===== src/rtl/clk_rst_sequencer.sv =====
// rtl/clk_rst_sequencer.sv - PLL reset, lock qualification and staged domain reset release
module clk_rst_sequencer #(
  parameter int RST_PULSE_CYC    = 16,
  parameter int LOCK_TIMEOUT_CYC = 65536,
  parameter int LOCK_STABLE_CYC  = 1024,
  parameter int STAGE_GAP_CYC    = 64,
  parameter int NUM_DOMAINS      = 3,
  parameter int MAX_RETRY        = 3
) (
  input  logic                             clk,
  input  logic                             nRST,
  input  logic                             locked_in,
  input  logic                             soft_rst_req,
  input  logic                             clear_fault,
  output logic                             pll_reset,
  output logic [NUM_DOMAINS-1:0]           domain_rst_n,
  output logic                             sys_ready,
  output logic                             fault,
  output logic [$clog2(MAX_RETRY+1)-1:0]   retry_cnt,
  output logic [7:0]                       lock_loss_cnt,
  output logic [2:0]                       state
);

  localparam int MAX_A   = (LOCK_TIMEOUT_CYC > LOCK_STABLE_CYC) ? LOCK_TIMEOUT_CYC : LOCK_STABLE_CYC;
  localparam int MAX_B   = (RST_PULSE_CYC > STAGE_GAP_CYC) ? RST_PULSE_CYC : STAGE_GAP_CYC;
  localparam int CNT_MAX = (MAX_A > MAX_B) ? MAX_A : MAX_B;
  localparam int CNT_W   = (CNT_MAX > 1) ? $clog2(CNT_MAX) : 1;
  localparam int IDX_W   = (NUM_DOMAINS > 1) ? $clog2(NUM_DOMAINS) : 1;
  localparam int RETRY_W = $clog2(MAX_RETRY + 1);

  // Terminal counts: the counter runs 0..N-1, so each phase lasts exactly N cycles
  localparam logic [CNT_W-1:0]   RST_LAST     = CNT_W'(RST_PULSE_CYC - 1);
  localparam logic [CNT_W-1:0]   TIMEOUT_LAST = CNT_W'(LOCK_TIMEOUT_CYC - 1);
  localparam logic [CNT_W-1:0]   STABLE_LAST  = CNT_W'(LOCK_STABLE_CYC - 1);
  localparam logic [CNT_W-1:0]   GAP_LAST     = CNT_W'(STAGE_GAP_CYC - 1);
  localparam logic [IDX_W-1:0]   IDX_LAST     = IDX_W'(NUM_DOMAINS - 1);
  localparam logic [RETRY_W-1:0] RETRY_MAX    = RETRY_W'(MAX_RETRY);

  typedef enum logic [2:0] {
    ST_PLL_RST   = 3'd0,
    ST_WAIT_LOCK = 3'd1,
    ST_STABLE    = 3'd2,
    ST_RELEASE   = 3'd3,
    ST_RUN       = 3'd4,
    ST_FAULT     = 3'd5
  } state_e;

  logic                   lock_meta_q;
  logic                   locked_s_q;

  state_e                 state_q, state_d;
  logic [CNT_W-1:0]       cnt_q, cnt_d;
  logic [IDX_W-1:0]       idx_q, idx_d;
  logic                   pll_reset_q, pll_reset_d;
  logic [NUM_DOMAINS-1:0] domain_rst_n_q, domain_rst_n_d;
  logic                   sys_ready_q, sys_ready_d;
  logic                   fault_q, fault_d;
  logic [RETRY_W-1:0]     retry_q, retry_d;
  logic [7:0]             lock_loss_q, lock_loss_d;
  logic                   lock_lost;

  // Two-flop synchronizer for the asynchronous PLL lock indication
  always_ff @(posedge clk or negedge nRST) begin
    if (!nRST) begin
      lock_meta_q <= 1'b0;
      locked_s_q  <= 1'b0;
    end else begin
      lock_meta_q <= locked_in;
      locked_s_q  <= lock_meta_q;
    end
  end

  // Next-state, shared counter and output computation; outputs follow the next state
  always_comb begin
    state_d        = state_q;
    cnt_d          = cnt_q + CNT_W'(1);
    idx_d          = idx_q;
    domain_rst_n_d = domain_rst_n_q;
    retry_d        = retry_q;
    lock_loss_d    = lock_loss_q;
    lock_lost      = !locked_s_q && ((state_q == ST_RELEASE) || (state_q == ST_RUN));

    if (state_q == ST_FAULT) begin
      // Parked with the PLL held in reset until software intervenes
      cnt_d          = '0;
      domain_rst_n_d = '0;
      if (clear_fault || soft_rst_req) begin
        state_d = ST_PLL_RST;
        retry_d = '0;
      end
    end else if (soft_rst_req) begin
      // Software re-sequence wins over everything, including a coincident lock loss
      state_d        = ST_PLL_RST;
      cnt_d          = '0;
      retry_d        = '0;
      domain_rst_n_d = '0;
    end else if (lock_lost) begin
      state_d        = ST_PLL_RST;
      cnt_d          = '0;
      domain_rst_n_d = '0;
      if (lock_loss_q != 8'hFF) begin
        lock_loss_d = lock_loss_q + 8'd1;
      end
    end else begin
      case (state_q)
        ST_PLL_RST: begin
          if (cnt_q == RST_LAST) begin
            state_d = ST_WAIT_LOCK;
            cnt_d   = '0;
          end
        end
        ST_WAIT_LOCK: begin
          if (locked_s_q) begin
            state_d = ST_STABLE;
            cnt_d   = '0;
          end else if (cnt_q == TIMEOUT_LAST) begin
            cnt_d = '0;
            if (retry_q == RETRY_MAX) begin
              state_d = ST_FAULT;
            end else begin
              retry_d = retry_q + RETRY_W'(1);
              state_d = ST_PLL_RST;
            end
          end
        end
        ST_STABLE: begin
          // Any drop restarts qualification; this is not a timeout, so retries stay as-is
          if (!locked_s_q) begin
            state_d = ST_WAIT_LOCK;
            cnt_d   = '0;
          end else if (cnt_q == STABLE_LAST) begin
            state_d = ST_RELEASE;
            cnt_d   = '0;
            idx_d   = '0;
          end
        end
        ST_RELEASE: begin
          if (cnt_q == GAP_LAST) begin
            cnt_d                 = '0;
            domain_rst_n_d[idx_q] = 1'b1;
            idx_d                 = idx_q + IDX_W'(1);
            if (idx_q == IDX_LAST) begin
              state_d = ST_RUN;
              retry_d = '0;
            end
          end
        end
        ST_RUN: begin
          cnt_d = '0;
        end
        default: begin
          state_d        = ST_PLL_RST;
          cnt_d          = '0;
          domain_rst_n_d = '0;
        end
      endcase
    end

    pll_reset_d = (state_d == ST_PLL_RST) || (state_d == ST_FAULT);
    sys_ready_d = (state_d == ST_RUN);
    fault_d     = (state_d == ST_FAULT);
  end

  // Sequencer state and registered outputs
  always_ff @(posedge clk or negedge nRST) begin
    if (!nRST) begin
      state_q        <= ST_PLL_RST;
      cnt_q          <= '0;
      idx_q          <= '0;
      pll_reset_q    <= 1'b1;
      domain_rst_n_q <= '0;
      sys_ready_q    <= 1'b0;
      fault_q        <= 1'b0;
      retry_q        <= '0;
      lock_loss_q    <= '0;
    end else begin
      state_q        <= state_d;
      cnt_q          <= cnt_d;
      idx_q          <= idx_d;
      pll_reset_q    <= pll_reset_d;
      domain_rst_n_q <= domain_rst_n_d;
      sys_ready_q    <= sys_ready_d;
      fault_q        <= fault_d;
      retry_q        <= retry_d;
      lock_loss_q    <= lock_loss_d;
    end
  end

  assign pll_reset     = pll_reset_q;
  assign domain_rst_n  = domain_rst_n_q;
  assign sys_ready     = sys_ready_q;
  assign fault         = fault_q;
  assign retry_cnt     = retry_q;
  assign lock_loss_cnt = lock_loss_q;
  assign state         = state_q;

endmodule


===== config.mk =====
export PLATFORM = ihp-sg13g2
export DESIGN_NAME = clk_rst_sequencer
export DESIGN_NICKNAME = d
export VERILOG_FILES = /design/src/rtl/clk_rst_sequencer.sv
export SDC_FILE = /design/constraint.sdc
export NUM_CORES = 1
export LEC_CHECK = 0
export BUFFER_PORTS_ARGS = -buffer_cell sg13g2_buf_2
export CORE_ASPECT_RATIO = 1.2
export CORE_MARGIN = 24
export CORE_UTILIZATION = 35
export CTS_BUF_LIST = sg13g2_buf_8 sg13g2_buf_16
export CTS_CLUSTER_DIAMETER = 60
export DETAILED_ROUTE_END_ITERATION = 8
export PLACE_DENSITY = 0.58
export SLEW_MARGIN = 5
export SYNTH_ARGS = -nofsm -noshare
export SYNTH_HDL_FRONTEND = slang
export SYNTH_SLANG_ARGS = --single-unit
export TNS_END_PERCENT = 5

===== constraint.sdc =====
create_clock -name clk -period 2.2 [get_ports clk]
set_input_delay 0 -clock clk [delete_from_list [all_inputs] [get_ports clk]]
set_output_delay 0 -clock clk [all_outputs]
set_load 0.05 [all_outputs]

# Word-level counts from Yosys, hierarchy flattened
# Index checks and enable logic that the tools add are counted.
[word_totals]
in_bits = 5
rom_bits = 0
regBits = 39
mem_count = 0
latch_bits = 0
output_inout_bits = 19
mem_bits_rw = 0
wordCells = 106
[op_classes]
div = 0
addsub = 4
eq_ne = 26
mux = 44
n_shift = 0
reduce_logical = 15
mul = 0
n_bitwise = 4
order_cmp = 2
[op_table]
columns = ["operator", "count"]
rows = [
  ["two-way mux 16 bit", 9],
  ["case mux 16 bit (4 select lines)", 1],
  ["two-way mux 3 bit", 16],
  ["two-way mux 2 bit", 12],
  ["adder 16 x 1 -> 16 bit (second input constant)", 1],
  ["equality test 16 x 10 -> 1 bit (second input constant)", 1],
  ["equality test 16 bit (second input constant)", 1],
  ["equality test 16 x 4 -> 1 bit (second input constant)", 1],
  ["equality test 16 x 6 -> 1 bit (second input constant)", 1],
  ["case mux 3 bit (5 select lines)", 1],
  ["equality test 3 bit (second input constant)", 4],
  ["inequality test 4 bit (second input constant)", 3],
  ["adder 8 x 1 -> 8 bit (second input constant)", 1],
  ["inequality test 4 x 2 -> 1 bit (second input constant)", 2],
  ["inequality test 8 bit (second input constant)", 1],
  ["case mux 2 bit (2 select lines)", 2],
  ["AND reduction 8 bit", 1],
  ["AND reduction 7 bit", 1],
  ["equality test 3 x 2 -> 1 bit (second input constant)", 2],
  ["zero test 3 bit", 2],
  ["case mux 3 bit (2 select lines)", 1],
  ["inequality test 5 x 3 -> 1 bit (second input constant)", 1],
  ["adder 2 x 1 -> 2 bit (second input constant)", 2],
  ["equality test 2 bit (second input constant)", 2],
  ["other kinds (19)", 26],
]

# Logic depth before layout (Yosys ltp)
# Gate-level depths: netlist of run 1.
[depth]
depth_word = 10
depth_mapped = 7
ltp_nobuf = 6

# Least setup slack after synthesis of run 1
# No wires, ideal clock.
[synth_timing]
path_type = "register to register"
from = "reg state_q[1], in the netlist state[1]"
to = "reg lock_loss_q[5], in the netlist lock_loss_cnt[5]"
t_required_ns = 2.071
setup_ns = 0.129
arrival_ns = 1.407
setup_slack_ns = 0.664
n_path_buf = 1
stages_incl_launch_ff = 8
period_less_slack_ns = 1.536
cell_sequence = "dfrbpq_1 buf_1 nand2_1 mux2_1 nor4_1 nand2b_1 nor3_1 xor2_1"
[synth_between]
elab_chain_len = 4
word_cells_on_any_way = 7
cone_classes = "eq/ne: 3; bitwise: 1; reduce/logical: 3"
[synth_rtl]
columns = ["element", "line", "rtl"]
rows = [
  ["start, declared", "51", "state_e state_q, state_d;"],
  ["start signal, assigned", "177", "state_q <= state_d;"],
  ["equality test 3 x 2 -> 1 bit or equality test 3 bit (tied branches)", "81", "lock_lost = !locked_s_q && ((state_q == ST_RELEASE) || (state_q == ST_RUN));"],
  ["logical OR 1 bit", "81", ""],
  ["logical AND 1 bit", "81", ""],
  ["AND reduction 4 bit (no line) (*)", "-", ""],
  ["end signal, assigned", "185", "lock_loss_q <= lock_loss_d;"],
  ["end, declared", "59", "logic [7:0] lock_loss_q, lock_loss_d;"],
]
# Mark *: on every way between the ends. The rest lies on a longest branch, timed or not.
# A chain may end at the register's enable or synchronous reset.

# Final worst setup path of run 1
[layout_timing]
from = "reg cnt_q[0]"
to = "reg retry_q[1], in the netlist retry_cnt[1]"
[layout_between]
elab_chain_len = 3
word_cells_on_any_way = 5
cone_classes = "eq/ne: 4; reduce/logical: 1"
[layout_rtl]
columns = ["element", "line", "rtl"]
rows = [
  ["start, declared", "52", "logic [CNT_W-1:0] cnt_q, cnt_d;"],
  ["start signal, assigned", "178", "cnt_q <= cnt_d;"],
  ["equality test 16 bit or equality test 16 x 6 -> 1 bit (tied branches)", "116, 138", ""],
  ["inequality test 4 bit (no line) or inequality test 4 x 2 -> 1 bit (tied branches)", "-", ""],
  ["AND reduction 8 bit (no line) (*)", "-", ""],
  ["end signal, assigned", "184", "retry_q <= retry_d;"],
  ["end, declared", "58", "logic [RETRY_W-1:0] retry_q, retry_d;"],
]
# Marks and branches as above.

==> results.ini, run 1 <==
[final_layout]
nNetsFinal = 270
multiInputGateArea_sq_mm = 0.001633
synthToLayoutAreaGrowth_pct = 13.78
fill_cells = 630
diodes = 0
final_util_pct = 42.10
seq_area_sq_mm = 0.001911
stdcell_count = 264
drive_gt1_share_pct = 12.88

[clock_network]
root_buffer = buf_8
path_clk_slew_ns = 0.03
cts_buffers = 9
cts_tree = done
clk_path_buf_depth = 2
clk_latency_ns = 0.17
ctsResizeCount = 0
htree_num_levels = 3
cts.sinks = 39

[sta]
fin_skew_ns = 0.004862
fmax_mhz = 623.8
slew_viol_final = 0
post-route-min-period_ns = 1.603
tightestPinTransition_ns = 0.3781
finalSetupViolCount = 0
grt_setup_unrepaired = false
relSlewSlack_pct = 84.92
drv_fanout = 0
timing.setup.tns_ns = 0
hold_viol_final = 0
period_share_pct = 72.86

[synth]
ys.flop_type = dfrbpq_1
synth_commonest_cells = dfrbpq_1 (39), nor2_1 (35), a21oi_1 (17)
yosys.area.top_type_share_pct = 52.39
yosys-top-cells-area = dfrbpq_1 (52%), nor2_1 (7.0%), xor2_1 (4.8%)
synth_area_leader_cell = dfrbpq_1
avgSynthCellArea_sq_um = 16.35
synthCells = 223
syn_nets = 228
post-synth-top-count-cell = dfrbpq_1
synth-seq-area-share_pct = 52.39
ys_ff_latch = 39
synth_cell_types = 28
netlist_area_sq_mm = 0.003647
yosysWarnings = 1

[critical_path]
cp_max_fo = 7
worstSetupPathType = reg -> reg
start_kind = flip-flop
reg2reg_slack_ns = 0.60
critPathLaunch = cnt_q[0]
critPathArrivalTime_ns = 1.66
r2r_start = cnt_q[0]
critPathCaptureType = flip-flop
crit_required_ns = 2.26

[detailed_routing]
wl_metal3_mm = 2.785
num_vias = 1616
dr.pass1.iters = 4
postRouteAntennaNets = 0
wl_metal4_microns = 86
metal2_length_mm = 3.272
drtIter0Drc = 85
wl_per_cell_microns = 23.28
viasPerCell = 6.121
route.detailed.drc = 0
postRouteWirelength_mm = 6.145

[placed_design]
placedCellCount = 252
gp_congestion = 0.4920
numPortBuffers = 23
hpwlAfterDp_mm = 4.694

[grt]
antenna_found_initial = 0
grt_pass1_vias = 1644
grt_pass1_wl_mm = 10.12
track_usage_pct = 4.059
grt_overflow_total = 0
grt_max_degree = 9

[worst_hold_path]
hp-class = in -> async

[flow_run]
maxCapViolations = 0

[power]
p_per_area_mw_per_mm2 = 360.9
p_leak_nw = 371.4
peakVddDrop_uv = 2506

[die]
nWellTaps = 0
die_h_microns = 159.8
io_pins = 24
rows = 28
die_w_microns = 141.2
initial_utilization_pct = 37.00
die_area_sq_mm = 0.02256
coreArea_sq_mm = 0.009856

[status]
status = complete, no violations

[repair_timing]
item | CTS | global route
endpoints found under the setup margin | 0 | 0
hold buffers | 2 | 0
hold endpoints to repair | 2 | 0
setup buffers | 0 | 0
[per-layer routing]
metal	GRT usage (%)	vias to the layer above	part of all wire, %
Metal1	-	876	-
Metal2	9.875	716	53
Metal3	6.673	24	45
Metal4	0	0	1.4
Metal5	0	-	0
[layout by cell type, fill, tap and decap left out, types with 2 or more instances in the layout]
cell,n
a21o_1,4
a21oi_1,17
a221oi_1,2
and3_1,3
buf_1,12
buf_2,23
buf_8,9
dfrbpq_1,39
dlygate4sd3_1,2
inv_1,12
nand2_1,16
nand2b_1,8
nand3_1,12
nand3b_1,3
nand4_1,7
nor2_1,35
nor2b_1,5
nor3_1,8
nor4_1,5
o21ai_1,11
or2_1,3
xnor2_1,8
xor2_1,12
[cells by family after synthesis]
group                     after synthesis  share of synthesized area, %
and+or+nand+nor                       111                         26.87
buffers and inverters                  17                         2.836
DFF                                    39                         52.39
muxes                                   1                        0.4975
xor gates and xnor gates               20                         7.960
AOI/OAI and AO/OA                      35                         9.452
[registers in the layout (all words and copies together), names as in the netlist]
name and flops:
locked_s_q 1, fault 1, sys_ready 1, pll_reset 1
domain_rst_n 3, retry_cnt 2, cnt_q 16, state 3
lock_loss_cnt 8, idx_q 2, lock_meta_q 1
[worst paths after layout]
kind	endpoint	depth (start not counted)
max	retry_cnt[1]	7
min	lock_meta_q	1
max reg2reg	retry_cnt[1]	7
min reg2reg	locked_s_q	0
max in group asynchronous	cnt_q[11]	3
min in group clk	fault	4
[worst max-delay path: stages (launching register included)]
cell	delay [ns]
dfrbpq_1	0.22
nand4_1	0.11
buf_1	0.15
nor2_2	0.14
nand4_1	0.30
a221oi_1	0.33
or2_1	0.13
and3_1	0.11
[through the flow]
step                cell area, sq um  hold slack (ns)  total power, mW  worst slack [ns]
global route                    4150          0.07373            1.546            0.4426
CTS                             4150          0.07009            1.514            0.6087
floorplan                       3647          0.03223            1.002            0.6636
finish                          4150          0.07312            1.497            0.5970
global placement                3899          0.09190            1.022            0.6435
detailed placement              3899          0.09193            1.023            0.6148
[layout make-up]
class | instances | area share [%]
Timing Repair Buffer | 37 | 7.914
Clock inverter | 1 | 0.1312
Clock buffer | 9 | 5.116
Sequential cell | 39 | 46.04
Multi-Input combinational cell | 167 | 39.35
Inverter | 11 | 1.443
[where the power goes]
group	internal, mW	total, mW	switching, mW
Clock	0.301	0.481	0.180
Sequential	0.967	0.973	0.00654
Combinational	0.0140	0.0427	0.0287
(Power assumes the default switching activity.)
==> run 2: changes to the inputs <==
--- a/config.mk
+++ b/config.mk
@@ -5,6 +5,7 @@
 export SDC_FILE = /design/constraint.sdc
 export NUM_CORES = 1
 export LEC_CHECK = 0
+export ABC_AREA = 1
 export BUFFER_PORTS_ARGS = -buffer_cell sg13g2_buf_2
 export CORE_ASPECT_RATIO = 1.2
 export CORE_MARGIN = 24
@@ -12,7 +13,7 @@
 export CTS_BUF_LIST = sg13g2_buf_8 sg13g2_buf_16
 export CTS_CLUSTER_DIAMETER = 60
 export DETAILED_ROUTE_END_ITERATION = 8
-export PLACE_DENSITY = 0.58
+export PLACE_DENSITY = 0.6
 export SLEW_MARGIN = 5
 export SYNTH_ARGS = -nofsm -noshare
 export SYNTH_HDL_FRONTEND = slang
==> constraint.sdc (replaced) <==
create_clock -name clk -period 1.4 [get_ports clk]
set_input_delay 0 -clock clk [delete_from_list [all_inputs] [get_ports clk]]
set_output_delay 0 -clock clk [all_outputs]
set_load 0.05 [all_outputs]
==> run 2 against run 1 <==
Effect of this change: clock-buffer cell count did not move; cell area rose by 6.1%; wire length barely moved; combinational power rose by 78%; maximum frequency fell by 1.0%; register-to-register slack got worse by 0.82 ns; the flow now finishes with violations (negative setup slack).
==> results.ini, run 2 <==
[placed_design]
place_area_sq_mm = 0.004119  ; +5.6%
hpwlAfterDp_mm = 4.917  ; +4.8%
gp_congestion = 0.4603  ; -6.4%
numPortBuffers = 23  ; unchanged
place_ws_ns = -0.2805  ; -0.8953 ns
placedCellCount = 309  ; +23%

[die]
die_area_sq_mm = 0.02199  ; -2.5%
initial_utilization_pct = 36.37  ; -0.63 points
nWellTaps = 0  ; unchanged
die_w_microns = 139.4  ; -1.2%
coreArea_sq_mm = 0.009653  ; -2.1%
io_pins = 24  ; unchanged
rows = 28  ; unchanged
die_h_microns = 157.7  ; -1.3%

[synth]
ys_ff_latch = 39  ; unchanged
synth_area_leader_cell = dfrbpq_1
post-synth-top-count-cell = dfrbpq_1
synth_commonest_cells = dfrbpq_1 (39), inv_1 (38), nor2_1 (34)
synth-seq-area-share_pct = 54.42  ; +2.0 points
synthCells = 231  ; +3.6%
yosys-top-cells-area = dfrbpq_1 (54%), nor2_1 (7.0%), inv_1 (5.9%)
syn_nets = 236  ; +3.5%
avgSynthCellArea_sq_um = 15.20  ; -7.1%
netlist_area_sq_mm = 0.003511  ; -3.7%
yosys.area.top_type_share_pct = 54.42  ; +2.0 points
ys.flop_type = dfrbpq_1
synth_cell_types = 22  ; -21%
yosysWarnings = 1  ; unchanged

[critical_path]
cp_top_family = simple AND/OR/NAND/NOR gates
worstSetupPathType = reg -> reg
r2r_end = pll_reset
reg2reg_slack_ns = -0.22  ; -0.82 ns
reg2reg_depth = 15  ; +8
cp_max_fo = 4  ; -3
path_common_cell = nand2_2
critPathArrivalTime_ns = 1.67  ; about the same
start_kind = flip-flop
slowest_delay_ns = 0.19  ; -0.14 ns
r2r_start = cnt_q[0]
crit_required_ns = 1.45  ; -0.81 ns
crit_slowest_cell = dfrbpq_2
critPathCaptureType = flip-flop
crit_chain = nand2_2 -> nor3_2 -> nand4_1 -> nor3_2 -> nand4_1 -> nor3_2 -> nand3_1 -> nand2_1 -> nand2_1 -> nand2_2 -> nand2_2 -> nand2_2 -> nand2_2 -> nand2_2 -> nor2b_2
critPathBufInv = 0  ; -1

[sta]
fin_skew_ns = 0.002126  ; -0.002736 ns
timing.hold.ws_ns = 0.06694  ; -0.006171 ns
slew_viol_final = 0  ; unchanged
setup_ws_ns = -0.2195  ; -0.8165 ns
hold_viol_final = 0  ; unchanged
tightestPinTransition_ns = 0.2334  ; -0.1446 ns
relSlewSlack_pct = 90.69  ; +5.8 points
drv_fanout = 0  ; unchanged
fmax_mhz = 617.5  ; -1.0%
timing.setup.tns_ns = -1.095  ; -1.095 ns
period_share_pct = 115.7  ; +43 points
post-route-min-period_ns = 1.619  ; +0.01648 ns
finalSetupViolCount = 8  ; +8
grt_setup_unrepaired = true

[grt]
grt_max_degree = 9  ; unchanged
antenna_found_initial = 0  ; unchanged
grt_overflow_total = 0  ; unchanged
track_usage_pct = 4.170  ; +0.11 points
grt_pass1_wl_mm = 10.21  ; +0.92%
grt_pass1_vias = 1832  ; +11%

[final_layout]
layout_commonest_cell = buf_1
top_register = cnt_q
synthToLayoutAreaGrowth_pct = 25.43
final_cell_mix = buf_1 (57), inv_1 (38), dfrbpq_1 (37), nor2_1 (34), buf_2 (24)
stdcell_count = 321  ; +22%
largest_reg_flops = 16  ; unchanged
drive_gt1_share_pct = 17.13  ; +4.3 points
design_area_sq_mm = 0.004404  ; +6.1%
diodes = 0  ; unchanged
nNetsFinal = 327  ; +21%

[status]
violations = negative setup slack
status = finished with violations

[detailed_routing]
route.detailed.drc = 0  ; unchanged
dr.pass1.iters = 4  ; unchanged
drtIter0Drc = 100  ; +18%
viasPerCell = 5.293  ; -14%
postRouteAntennaNets = 0  ; unchanged
postRouteWirelength_mm = 6.141  ; about the same
wl_per_cell_microns = 19.13  ; -18%
num_vias = 1699  ; +5.1%

[worst_hold_path]
hp-class = in -> async

[clock_network]
cts_buffers = 9  ; unchanged
clk_latency_ns = 0.17  ; about the same
path_clk_slew_ns = 0.03  ; about the same
cts_tree = done
cts.sinks = 39  ; unchanged
clk_path_buf_depth = 2  ; unchanged
htree_num_levels = 3  ; unchanged
root_buffer = buf_8

[flow_run]
maxCapViolations = 0  ; unchanged

[power]
p_per_area_mw_per_mm2 = 532.5  ; +48%
peakVddDrop_uv = 6196  ; +150%
p_leak_nw = 342.3  ; -7.8%

## run 2: cell types whose count changed after synthesis, moves of 4 or more
cell,before,now
a21o_1,4,0
buf_1,6,2
inv_1,11,38
nand2_1,16,24
nand2_2,0,7
nand2b_1,8,2
nand3_1,12,8
nor3_1,8,22
xnor2_1,8,3
xor2_1,12,2
## run 2: timing repair
action / CTS / global route
setup buffers: 1 / 0
gates resized for setup: 2 / 10
hold buffers: 1 / 0
endpoints found under the setup margin: 10 / 31
pin swaps: 1 / 0
endpoints found under the hold margin: 1 / 0
## run 2: how the worst max path moves through the flow
stage,from,endpoint,slack (ns),cells after the start
final,cnt_q[0],pll_reset,-0.22,15
after floorplan,cnt_q[0],pll_reset,-0.23,15
after global placement,cnt_q[0],pll_reset,-0.21,15
after CTS,cnt_q[0],pll_reset,-0.26,15
after detailed placement,cnt_q[0],pll_reset,-0.28,15
after global routing,cnt_q[0],pll_reset,-0.45,15
## run 2: logic make-up after synthesis
| kind of cell | after synthesis | share of synthesized area [%] |
|---|---|---|
| AND/OR/NAND/NOR | 117 | 28.79 |
| buffers and inverters | 40 | 6.305 |
| flip-flops | 39 | 54.42 |
| AO/OA/AOI/OAI | 30 | 8.423 |
| XOR/XNOR | 5 | 2.067 |
## run 2: worst register-to-register path, stage delays in order, from the launching register on
cell and delay, ns:
dfrbpq_2 0.19, nand2_2 0.06, nor3_2 0.08, nand4_1 0.16, nor3_2 0.11, nand4_1 0.17
nor3_2 0.13, nand3_1 0.15, nand2_1 0.06, nand2_1 0.06, nand2_2 0.04, nand2_2 0.04
nand2_2 0.04, nand2_2 0.07, nand2_2 0.05, nor2b_2 0.09
## run 2: final cells by class
type	instances	area, sq um
Multi-Input combinational cell	152	1415
Timing Repair Buffer	82	647.7
Fill cell	617	5249
Inverter	38	208.7
Clock inverter	1	5.443
Clock buffer	9	212.3
Sequential cell	39	1914
## run 2: power breakdown
| group | switching (mW) | internal [mW] |
|---|---|---|
| combinational | 0.0518 | 0.0240 |
| sequential | 0.00716 | 1.51 |
| clock | 0.278 | 0.473 |
## run 2: layer usage
metal,wire length (microns),part of all wire [%],up-vias,global-route usage (%)
Metal5,0,0,-,0
Metal4,189,3.1,0,0.08641
Metal3,2573,42,27,6.446
Metal2,3378,55,706,10.72
Metal1,-,-,966,-
## run 2: metrics by stage
step	total power, mW	util, %
2_1_floorplan	1.563	-
3_3_place_gp	1.603	42.67
3_5_place_dp	1.604	42.67
4_1_cts	2.363	45.26
5_1_grt	2.419	45.62
6_report	2.345	45.62
